==> config.mk <==
export PLATFORM = ihp-sg13g2
export DESIGN_NAME = io_bypass_history
export DESIGN_NICKNAME = d
export VERILOG_FILES = /design/src/rtl/io_bypass_history.sv
export SDC_FILE = /design/constraint.sdc
export NUM_CORES = 1
export LEC_CHECK = 0
export ABC_AREA = 1
export BUFFER_PORTS_ARGS = -buffer_cell sg13g2_buf_2
export CAP_MARGIN = 20
export CORE_ASPECT_RATIO = 1.2
export CORE_MARGIN = 25
export CORE_UTILIZATION = 25
export DETAILED_ROUTE_END_ITERATION = 6
export GPL_TIMING_DRIVEN = 0
export PLACE_DENSITY = 0.44
export SYNTH_ARGS = -nofsm -noshare
export SYNTH_HDL_FRONTEND = slang
export SYNTH_SLANG_ARGS = --single-unit
export TNS_END_PERCENT = 20
==> constraint.sdc <==
create_clock -name i_clock -period 0.9 [get_ports i_clock]
set_input_delay 0.045 -clock i_clock [delete_from_list [all_inputs] [get_ports i_clock]]
set_output_delay 0.045 -clock i_clock [all_outputs]
set_load 0.1 [all_outputs]
==> src/rtl/io_bypass_history.sv <==
// io_bypass_history: last-DEPTH write-back history with per-byte, youngest-first forwarding and pending-load stall.
// Optional macro IO_BYPASS_INPUT_FORWARD_EN: the incoming entry also forwards in its own cycle.
module io_bypass_history #(
  parameter int DEPTH          = 2,
  parameter int NUM_READ       = 2,
  parameter int DATA_WIDTH     = 32,
  parameter int REG_ADDR_WIDTH = 5
) (
  input  logic                               i_clock,
  input  logic                               i_reset,
  input  logic                               i_flush,
  input  logic                               i_advance,
  input  logic                               i_in_valid,
  input  logic [REG_ADDR_WIDTH-1:0]          i_in_register,
  input  logic [DATA_WIDTH/8-1:0]            i_in_strobe,
  input  logic [DATA_WIDTH-1:0]              i_in_data,
  input  logic                               i_in_data_valid,
  input  logic                               i_resolve_valid,
  input  logic [DATA_WIDTH-1:0]              i_resolve_data,
  input  logic [NUM_READ*REG_ADDR_WIDTH-1:0] i_read_register,
  input  logic [NUM_READ*DATA_WIDTH-1:0]     i_read_regfile,
  output logic [NUM_READ*DATA_WIDTH-1:0]     o_read_data,
  output logic [NUM_READ-1:0]                o_read_stall,
  output logic [DEPTH-1:0]                   o_history_occupied
);
  localparam int SW = DATA_WIDTH / 8;
  localparam int RW = REG_ADDR_WIDTH;
`ifdef IO_BYPASS_INPUT_FORWARD_EN
  localparam int NC = DEPTH + 1;
`else
  localparam int NC = DEPTH;
`endif
  logic [DEPTH-1:0]                 r_valid, r_dv;
  logic [DEPTH-1:0][RW-1:0]         r_reg;
  logic [DEPTH-1:0][SW-1:0]         r_strb;
  logic [DEPTH-1:0][DATA_WIDTH-1:0] r_data;
  logic                             w_res, w_dv0;
  logic [DATA_WIDTH-1:0]            w_data0;
  logic [NC-1:0]                    w_cv, w_cdv;
  logic [NC-1:0][RW-1:0]            w_creg;
  logic [NC-1:0][SW-1:0]            w_cstrb;
  logic [NC-1:0][DATA_WIDTH-1:0]    w_cdata;
  logic [NUM_READ-1:0][SW-1:0]      w_pend;

  // slot 0 as seen after this cycle's resolve; shifted into slot 1 on advance
  assign w_res   = i_resolve_valid & r_valid[0] & ~r_dv[0];
  assign w_data0 = w_res ? i_resolve_data : r_data[0];
  assign w_dv0   = r_dv[0] | w_res;

  always_ff @(posedge i_clock)
    if (i_reset) begin
      r_valid <= '0;
      r_dv    <= '0;
    end else if (i_flush) r_valid <= '0;
    else if (i_advance) begin
      for (int i = 1; i < DEPTH; i++) begin
        r_valid[i] <= r_valid[i-1];
        r_reg[i]   <= r_reg[i-1];
        r_strb[i]  <= r_strb[i-1];
        r_data[i]  <= (i == 1) ? w_data0 : r_data[i-1];
        r_dv[i]    <= (i == 1) ? w_dv0 : r_dv[i-1];
      end
      r_valid[0] <= i_in_valid & (|i_in_register);
      r_reg[0]   <= i_in_register;
      r_strb[0]  <= i_in_strobe;
      r_data[0]  <= i_in_data;
      r_dv[0]    <= i_in_data_valid;
    end else begin
      r_data[0] <= w_data0;
      r_dv[0]   <= w_dv0;
    end

  // lookup candidates, index 0 youngest
`ifdef IO_BYPASS_INPUT_FORWARD_EN
  assign w_cv    = {r_valid, i_advance & i_in_valid & ~i_flush & ~i_reset & (|i_in_register)};
  assign w_cdv   = {r_dv, i_in_data_valid};
  assign w_creg  = {r_reg, i_in_register};
  assign w_cstrb = {r_strb, i_in_strobe};
  assign w_cdata = {r_data, i_in_data};
`else
  assign w_cv    = r_valid;
  assign w_cdv   = r_dv;
  assign w_creg  = r_reg;
  assign w_cstrb = r_strb;
  assign w_cdata = r_data;
`endif

  // scan oldest to youngest so the youngest provider wins each byte
  always_comb begin
    o_read_data  = i_read_regfile;
    o_read_stall = '0;
    w_pend       = '0;
    for (int r = 0; r < NUM_READ; r++) begin
      for (int b = 0; b < SW; b++)
        for (int k = NC - 1; k >= 0; k--)
          if (w_cv[k] && w_creg[k] == i_read_register[r*RW +: RW] && (|i_read_register[r*RW +: RW]) && w_cstrb[k][b]) begin
            o_read_data[r*DATA_WIDTH + b*8 +: 8] = w_cdata[k][b*8 +: 8];
            w_pend[r][b] = ~w_cdv[k];
          end
      o_read_stall[r] = |w_pend[r];
    end
  end

  assign o_history_occupied = r_valid;
endmodule

==> results of run 1 <==
==> metrics by stage <==
stage / setup TNS (ns) / utilization (%) / setup WS (ns) / cell area [µm²] / hold WS, ns
global placement: -44.95 / 31.4 / -0.579 / 13600 / 0.207
global route: -69.71 / 42.7 / -0.858 / 18500 / 0.00673
finish: -56.98 / 42.7 / -0.768 / 18500 / 0.0185
CTS: -78.19 / 41.2 / -0.794 / 17800 / 0.0000345
floorplan: -58.42 / - / -0.807 / 11600 / 0.120
detailed placement: -88.18 / 32.2 / -0.784 / 13900 / 0.206
==> worst max-delay path, cell delays in order (launching register included) <==
cell      delay (ns)
dfrbpq_2        0.22
xnor2_1         0.10
nand2_1         0.07
nor2_2          0.08
nand2_2         0.10
buf_1           0.10
nor2_2          0.09
inv_4           0.06
buf_8           0.08
buf_1           0.09
o21ai_1         0.16
buf_8           0.16
==> synth_stat cells, types with 4 or more instances <==
| cell type | instances | area, µm² |
|---|---|---|
| inv_4 | 19 | 207 |
| nand3_1 | 77 | 699 |
| dfrbpq_1 | 86 | 4210 |
| nand2_2 | 8 | 87.1 |
| a22oi_1 | 33 | 358 |
| buf_1 | 7 | 50.8 |
| buf_8 | 4 | 94.3 |
| buf_16 | 5 | 227 |
| buf_2 | 16 | 145 |
| inv_1 | 74 | 403 |
| a21oi_1 | 43 | 390 |
| nand2b_1 | 65 | 590 |
| buf_4 | 13 | 189 |
| nand2_1 | 133 | 965 |
| o21ai_1 | 142 | 1290 |
| xnor2_1 | 11 | 160 |
| nor2b_2 | 4 | 50.8 |
| mux2_1 | 4 | 72.6 |
| inv_2 | 10 | 72.6 |
| nor2_2 | 28 | 305 |
| nor2_1 | 48 | 348 |
==> per-layer routing <==
metal	GRT usage (%)	up-vias	wire length, µm
Metal3	12.8	115	18200
Metal1	-	3720	-
Metal5	0	-	0
Metal4	0.00648	0	892
Metal2	20.0	3268	22500
==> cell families after synthesis <==
family	Yosys count
compound gates	219
simple gates	365
buf+inv	148
flops	86
xor+xnor	11
mux	4
other cells	1
==> layout make-up <==
| type | instances | area share (%) |
|---|---|---|
| Timing Repair Buffer | 391 | 31.7 |
| Clock inverter | 10 | 0.295 |
| Clock buffer | 17 | 4.06 |
| Inverter | 103 | 4.08 |
| Buffer | 45 | 4.25 |
| Sequential cell | 86 | 22.9 |
| Multi-Input combinational cell | 599 | 29.4 |
| Tie cell | 86 | 3.38 |
==> path summary, 6_finish.rpt <==
path / from / slack (ns) / cells past startpoint / to
worst max-delay path: r_reg[1] / -0.77 / 11 / o_read_data[33]
worst min-delay path: i_resolve_data[18] / 0.02 / 3 / r_data[50]
worst max register to register: o_history_occupied[0] / -0.34 / 8 / r_data[63]
worst min register to register: r_data[35] / 0.30 / 2 / r_data[35]
==> timing repair <==
action | 4_1_cts | 5_1_grt
hold buffers | 67 | 5
hold endpoints to repair | 64 | 9
gates resized for setup | 254 | 57
endpoints found under the setup margin | 149 | 152
pin swaps | 45 | 36
setup buffers | 39 | 20
==> power groups by stage <==
| stage | clock (mW) | sequential, mW | combinational [mW] |
|---|---|---|---|
| 2_1_floorplan | 0 | 6.27 | 1.66 |
| 3_3_place_gp | 0 | 6.35 | 2.35 |
| 3_5_place_dp | 0 | 6.36 | 2.38 |
| 4_1_cts | 4.15 | 6.33 | 2.88 |
| 5_1_grt | 4.33 | 6.39 | 3.21 |
| 6_report | 4.05 | 6.34 | 2.94 |
==> impl_metrics.yaml, run 1 <==
outcome:
  status: "finished with violations"
  violations: "max-fanout violations, negative setup slack"
logic_synthesis:
  synth_cell_types: 25
  synth-simple-area-share_pct: 28.0
  synth-compound-area-share_pct: 18.7
  synth_comb_area_leader: "simple AND/OR/NAND/NOR gates"
  syn_area_um2: 11000
  synthXorXnorAreaFrac_pct: 1.46
  synth_seq_cells: 86
  synth_mux_area_share_pct: 0.662
  syn_inst: 834
  synth_warnings: 1
  yosysSeqAreaShare_pct: 38.5
  avgSynthCellArea_um2: 13.1
  synth_flop_cell: "dfrbpq_1"
layout:
  area_delta_synth_final_pct: 68.6
  most-common-layout-cells: "buf_2, o21ai_1, nand2_1"
  num-fill-cells: 2774
  diodes: 0
  multi_input_area_um2: 5420
  final_nets: 1483
  drive_gt1_share_pct: 32.2
  largest_reg_flops: 64
  layout_commonest_cell: "buf_2"
  final_cells: 1337
  register_area_um2: 4230
timing:
  skew_ns: 0.0118
  fin_crit_sh_pct: 185
  drv_slew: 0
  fanout_violations: 1
  period_minus_slack_ns: 1.67
  finalWorstSetupSlack_ns: -0.768
  relSlewSlack_pct: 88.5
  setup_violations: 130
  hold_violations: 0
  rsz0062_at_grt: "true"
  tightest_slew_ns: 0.289
  fmax_mhz: 599
routing:
  vias_per_cell: 5.31
  drc: 0
  num_vias: 7103
  wl_per_cell_um: 31.1
  first_iter_violations: 301
  drt_first_pass_iters: 5
  routed_wl_um: 41600
  detail-route-antenna-nets: 0
power:
  ir_drop_v: 0.0151
  switchingPower_mw: 3.32
  power.leakage_nw: 1700
  combinationalPowerShare_pct: 22.1
  intPower_mw: 10.0
  power_mw: 13.3
  power_frac_seq_pct: 47.5
  switching_share_pct: 25.0
  pwr-share-clk_pct: 30.4
  cellPowerDensity_nw_per_um2: 721
clock_network:
  cts_root_buf: "buf_8"
  cts_made_buffers: 17
  clock_sinks: 86
  cts_tree: "built"
  clkLatencyLatePin_ns: 0.31
  htreeDepth: 4
  clk_pin_slew_ns: 0.03
  clockBufferDepth: 2
setup_path:
  cp.arrival_ns: 1.62
  cp_max_fo: 5
  endpoint_kind: "output pin"
  cp.required_ns: 0.85
  start_kind: "flip-flop"
  critical_path_class: "flip-flop to output pin"
global_routing:
  antenna_found_initial: 0
  grt.total_usage_pct: 8.01
  grt_pass1_vias: 7457
  gr-total-overflow: 0
  grt_first_pass_wirelength_um: 58200
  grt_max_degree: 17
die:
  nWellTaps: 0
  die_w_um: 241
  die_h_um: 279
  dieArea_um2: 67400
  core_um2: 43200
  rows: 60
  ioPinCount: 222
  initial_core_util_pct: 25.4
placed_design:
  gp_congestion: 0.535
  dp_cells: 1183
  dp_hpwl_um: 32900
  port_buffers: 221
job:
  cap_violations: 0
hold_path:
  holdCritPathClass: "input pin to flip-flop"
No activity file was read; power rests on OpenSTA's default activity.
==> run 2, diff against run 1 <==
--- a/constraint.sdc
+++ b/constraint.sdc
@@ -3,2 +3,2 @@
 set_output_delay 0.045 -clock i_clock [all_outputs]
-set_load 0.1 [all_outputs]
+set_load 0.01 [all_outputs]
==> impl_metrics.yaml, run 2 (synthesis gave the netlist of run 1 again) <==
global_routing:
  grt.total_usage_pct: 8.01
  gr-total-overflow: 0
  grt_max_degree: 17
  antenna_found_initial: 0
  grt_first_pass_wirelength_um: 58600
  grt_pass1_vias: 7525
setup_path:
  cp.arrival_ns: 1.51
  start_kind: "flip-flop"
  critical_path_class: "flip-flop to output pin"
  r2r_start: "o_history_occupied[0]"
  endpoint_kind: "output pin"
  worstReg2RegEnd: "r_data[27]"
  cp_max_fo: 8
  r2r_cells: 9
  cp.required_ns: 0.85
  r2r_setup_slack_ns: -0.24
power:
  power_frac_seq_pct: 50.1
  switchingPower_mw: 2.81
  pwr-share-clk_pct: 32.6
  switching_share_pct: 22.2
  intPower_mw: 9.84
  ir_drop_v: 0.0124
  combinationalPowerShare_pct: 17.3
  power.leakage_nw: 1730
  cellPowerDensity_nw_per_um2: 717
hold_path:
  holdCritPathClass: "input pin to flip-flop"
  min_path_cells: 3
  hp-start: "i_resolve_data[9]"
  hold_end: "r_data[9]"
layout:
  layout_commonest_cell: "buf_2"
  drive_gt1_share_pct: 33.0
  final_nets: 1473
  area_delta_synth_final_pct: 61.0
  largest_reg_flops: 64
  fin_util_pct: 40.8
  num-fill-cells: 2823
  most-common-layout-cells: "buf_2, o21ai_1, nand2_1"
  diodes: 0
job:
  cap_violations: 0
clock_network:
  cts_made_buffers: 17
  clock_sinks: 86
  htreeDepth: 4
  clockBufferDepth: 2
  cts_root_buf: "buf_8"
  clkLatencyLatePin_ns: 0.30
  cts_tree: "built"
  clk_pin_slew_ns: 0.03
routing:
  route.metal3.wl_um: 18100
  num_vias: 6999
  detail-route-antenna-nets: 0
  first_iter_violations: 277
  routed-wl-metal4_um: 497
  drc: 0
  vias_per_cell: 5.25
  wl_per_cell_um: 30.6
  routed_wl_um: 40800
  drt_first_pass_iters: 4
  drt-metal2-wl_um: 22200
timing:
  fanout_violations: 1
  drv_slew: 0
  skew_ns: 0.00312
  setup_violations: 130
  relSlewSlack_pct: 89.8
  hold_violations: 0
  fmax_mhz: 645
  tightest_slew_ns: 0.257
  rsz0062_at_grt: "true"
  period_minus_slack_ns: 1.55
  setup_tns_ns: -50.82
  fin_crit_sh_pct: 172
  finalWorstSetupSlack_ns: -0.652
outcome:
  status: "finished with violations"
  violations: "max-fanout violations, negative setup slack"
die:
  nWellTaps: 0
  die_w_um: 241
  ioPinCount: 222
  dieArea_um2: 67400
  initial_core_util_pct: 25.4
  core_um2: 43200
  rows: 60
  die_h_um: 279
placed_design:
  port_buffers: 221
  dp_hpwl_um: 32900
  gp_congestion: 0.557
[run 2: worst max-delay path, cell delays in order, from the launching register on]
cell and delay, ns:
dfrbpq_2 0.21, xnor2_1 0.11, nand2_1 0.08, nor2_2 0.07
nand2_2 0.11, buf_8 0.11, nor2_2 0.08, inv_4 0.06
buf_16 0.08, buf_16 0.07, o21ai_1 0.10, buf_2 0.12
[run 2: per-stage QoR]
stage / cells / hold slack [ns] / setup WS, ns / cell area, µm² / power [mW]
floorplan: 919 / 0.120 / -0.0227 / 11600 / 7.45
global placement: 1140 / 0.204 / -0.391 / 13600 / 8.20
detailed placement: 1183 / 0.205 / -0.671 / 13900 / 8.25
CTS: 1316 / 0.00131 / -0.708 / 17100 / 12.7
global route: 1332 / 0.0132 / -0.791 / 17600 / 13.3
finish: 1332 / 0.0184 / -0.652 / 17600 / 12.6
[run 2: timing repair]
| item | 4_1_cts | 5_1_grt |
|---|---|---|
| pin swaps | 60 | 49 |
| setup buffers | 34 | 15 |
| resized for setup | 140 | 55 |
| hold endpoints to repair | 66 | 1 |
| cloned | 0 | 0 |
| hold buffers | 68 | 1 |
| endpoints found under the setup margin | 146 | 151 |
[run 2: how the worst max path moves through the flow]
stage                     slack [ns]         endpoint  cells after the start             startpoint
after floorplan                -0.02  o_read_data[41]                      9  o_history_occupied[0]
after global placement         -0.39   o_read_data[9]                     10  o_history_occupied[0]
after detailed placement       -0.67         r_reg[5]                     11                i_flush
after CTS                      -0.71  o_read_data[63]                     11               r_reg[1]
after global routing           -0.79  o_read_data[52]                     11               r_reg[1]
final                          -0.65  o_read_data[63]                     11               r_reg[1]
[run 2: area by class of cell]
cell class                 instances  area, µm²  share of cell area, %
clock buffer                      22        786                   4.45
buffer                            45        784                   4.44
timing repair buffer             381       4960                   28.1
sequential                        86       4230                   24.0
clock inverter                    10       54.4                  0.309
inverter                         103        762                   4.32
multi-input combinational        599       5440                   30.8
tie                               86        624                   3.54
[run 2: power by group through the flow]
stage / clock (mW) / sequential, mW / combinational (mW)
4_1_cts: 4.23 / 6.33 / 2.15
3_5_place_dp: 0 / 6.36 / 1.89
2_1_floorplan: 0 / 6.27 / 1.18
3_3_place_gp: 0 / 6.35 / 1.85
5_1_grt: 4.40 / 6.39 / 2.46
6_report: 4.13 / 6.33 / 2.19
[run 2: per-layer routing]
layer | vias to the layer above | share of wire [%] | global-route usage, %
Metal4 | 0 | 1.2 | 0
Metal5 | - | 0 | 0
Metal3 | 80 | 44 | 12.7
Metal2 | 3210 | 55 | 20.1
Metal1 | 3709 | - | -
==> run 3, diff against run 2 <==
==> constraint.sdc (replaced) <==
create_clock -name i_clock -period 0.9 [get_ports i_clock]
set_input_delay 0.09 -clock i_clock [delete_from_list [all_inputs] [get_ports i_clock]]
set_output_delay 0.09 -clock i_clock [all_outputs]
set_load 0.01 [all_outputs]
==> impl_metrics.yaml, run 3 (synthesis gave the netlist of run 1 again) <==
outcome:
  status: "finished with violations"
  violations: "max-fanout violations, negative setup slack"
setup_path:
  critical_path_class: "flip-flop to output pin"
  endpoint_kind: "output pin"
  cp_max_fo: 7
  cp.arrival_ns: 1.50
  start_kind: "flip-flop"
  cp.required_ns: 0.81
placed_design:
  dp_cells: 1183
  pre_cts_ws_ns: -0.716
  port_buffers: 221
  gp_congestion: 0.557
  dp_hpwl_um: 32900
  placed_cell_area_um2: 13900
clock_network:
  clk_pin_slew_ns: 0.03
  htreeDepth: 4
  clockBufferDepth: 2
  clock_sinks: 86
  cts_tree: "built"
  cts_root_buf: "buf_8"
  cts_made_buffers: 17
  clkLatencyLatePin_ns: 0.30
timing:
  fmax_mhz: 628
  fin_crit_sh_pct: 177
  hold_violations: 0
  drv_slew: 0
  timing.hold.ws_ns: 0.0145
  period_minus_slack_ns: 1.59
  tightest_slew_ns: 0.268
  setup_tns_ns: -57.14
  rsz0062_at_grt: "true"
  finalWorstSetupSlack_ns: -0.692
  relSlewSlack_pct: 89.3
  setup_violations: 130
  fanout_violations: 1
  skew_ns: 0.00342
global_routing:
  grt_max_degree: 17
  grt_pass1_vias: 7403
  grt.total_usage_pct: 7.97
  gr-total-overflow: 0
  grt_first_pass_wirelength_um: 58000
  antenna_found_initial: 0
layout:
  stdcell_area_um2: 17100
  most-common-layout-cells: "buf_2, o21ai_1, nand2_1"
  area_delta_synth_final_pct: 56.5
  largest_reg_flops: 64
  final_cells: 1311
  final_nets: 1452
  diodes: 0
  layout_commonest_cell: "buf_2"
  fin_util_pct: 39.7
  drive_gt1_share_pct: 32.8
die:
  die_w_um: 241
  nWellTaps: 0
  core_um2: 43200
  rows: 60
  die_h_um: 279
  ioPinCount: 222
  initial_core_util_pct: 25.4
  dieArea_um2: 67400
hold_path:
  holdCritPathClass: "input pin to flip-flop"
routing:
  detail-route-antenna-nets: 0
  drt-metal2-wl_um: 22300
  drt_first_pass_iters: 5
  route.metal3.wl_um: 18000
  num_vias: 6947
  routed-wl-metal4_um: 461
  first_iter_violations: 316
  wl_per_cell_um: 31.1
  top_layer: "Metal4"
  drc: 0
  routed_wl_um: 40800
  vias_per_cell: 5.30
power:
  power_mw: 12.6
  power.leakage_nw: 1750
  cellPowerDensity_nw_per_um2: 733
  ir_drop_v: 0.00724
job:
  cap_violations: 0
==> run 3: timing repair <==
item / 4_1_cts / 5_1_grt
endpoints found under the setup margin: 149 / 147
hold endpoints to repair: 43 / 0
pin swaps: 58 / 40
resized for setup: 138 / 38
setup buffers: 33 / 19
hold buffers: 45 / 0
gates cloned: 0 / 0
==> run 3: path summary, 6_finish.rpt <==
path | start | endpoint | slack, ns | cells after the start
min | i_reset | r_dv[1] | 0.01 | 4
min reg2reg | r_data[61] | r_data[61] | 0.30 | 2
max | r_reg[4] | o_read_stall[0] | -0.69 | 12
max reg2reg | o_history_occupied[0] | r_data[27] | -0.28 | 8
==> run 3: per-layer routing <==
layer	vias up	GRT usage (%)
Metal2	3205	19.9
Metal3	77	12.7
Metal1	3665	-
Metal5	-	0
Metal4	0	0
==> run 3: area by class of cell <==
| cell class | count | area [µm²] |
|---|---|---|
| plain buffers | 45 | 742 |
| clock buffers | 22 | 786 |
| clock inverters | 10 | 54.4 |
| fillers | 2861 | 26100 |
| inverters | 103 | 760 |
| multi-input cells | 599 | 5440 |
| flip-flops and latches | 86 | 4230 |
| tie cells | 86 | 624 |
| repair buffers | 360 | 4510 |
==> run 3: report_power, final <==
group | internal (mW) | switching [mW]
logic | 0.958 | 1.15
clock network | 2.76 | 1.38
registers | 6.05 | 0.271
==> run 3: critical path, stage by stage (launching register included) <==
cell      delay [ns]
dfrbpq_2        0.22
xnor2_1         0.11
nand2_2         0.06
nor2_2          0.06
nand2_2         0.11
buf_2           0.11
nor2_2          0.08
inv_4           0.06
buf_4           0.11
nand2_1         0.07
o21ai_1         0.09
nand2_2         0.06
buf_8           0.08
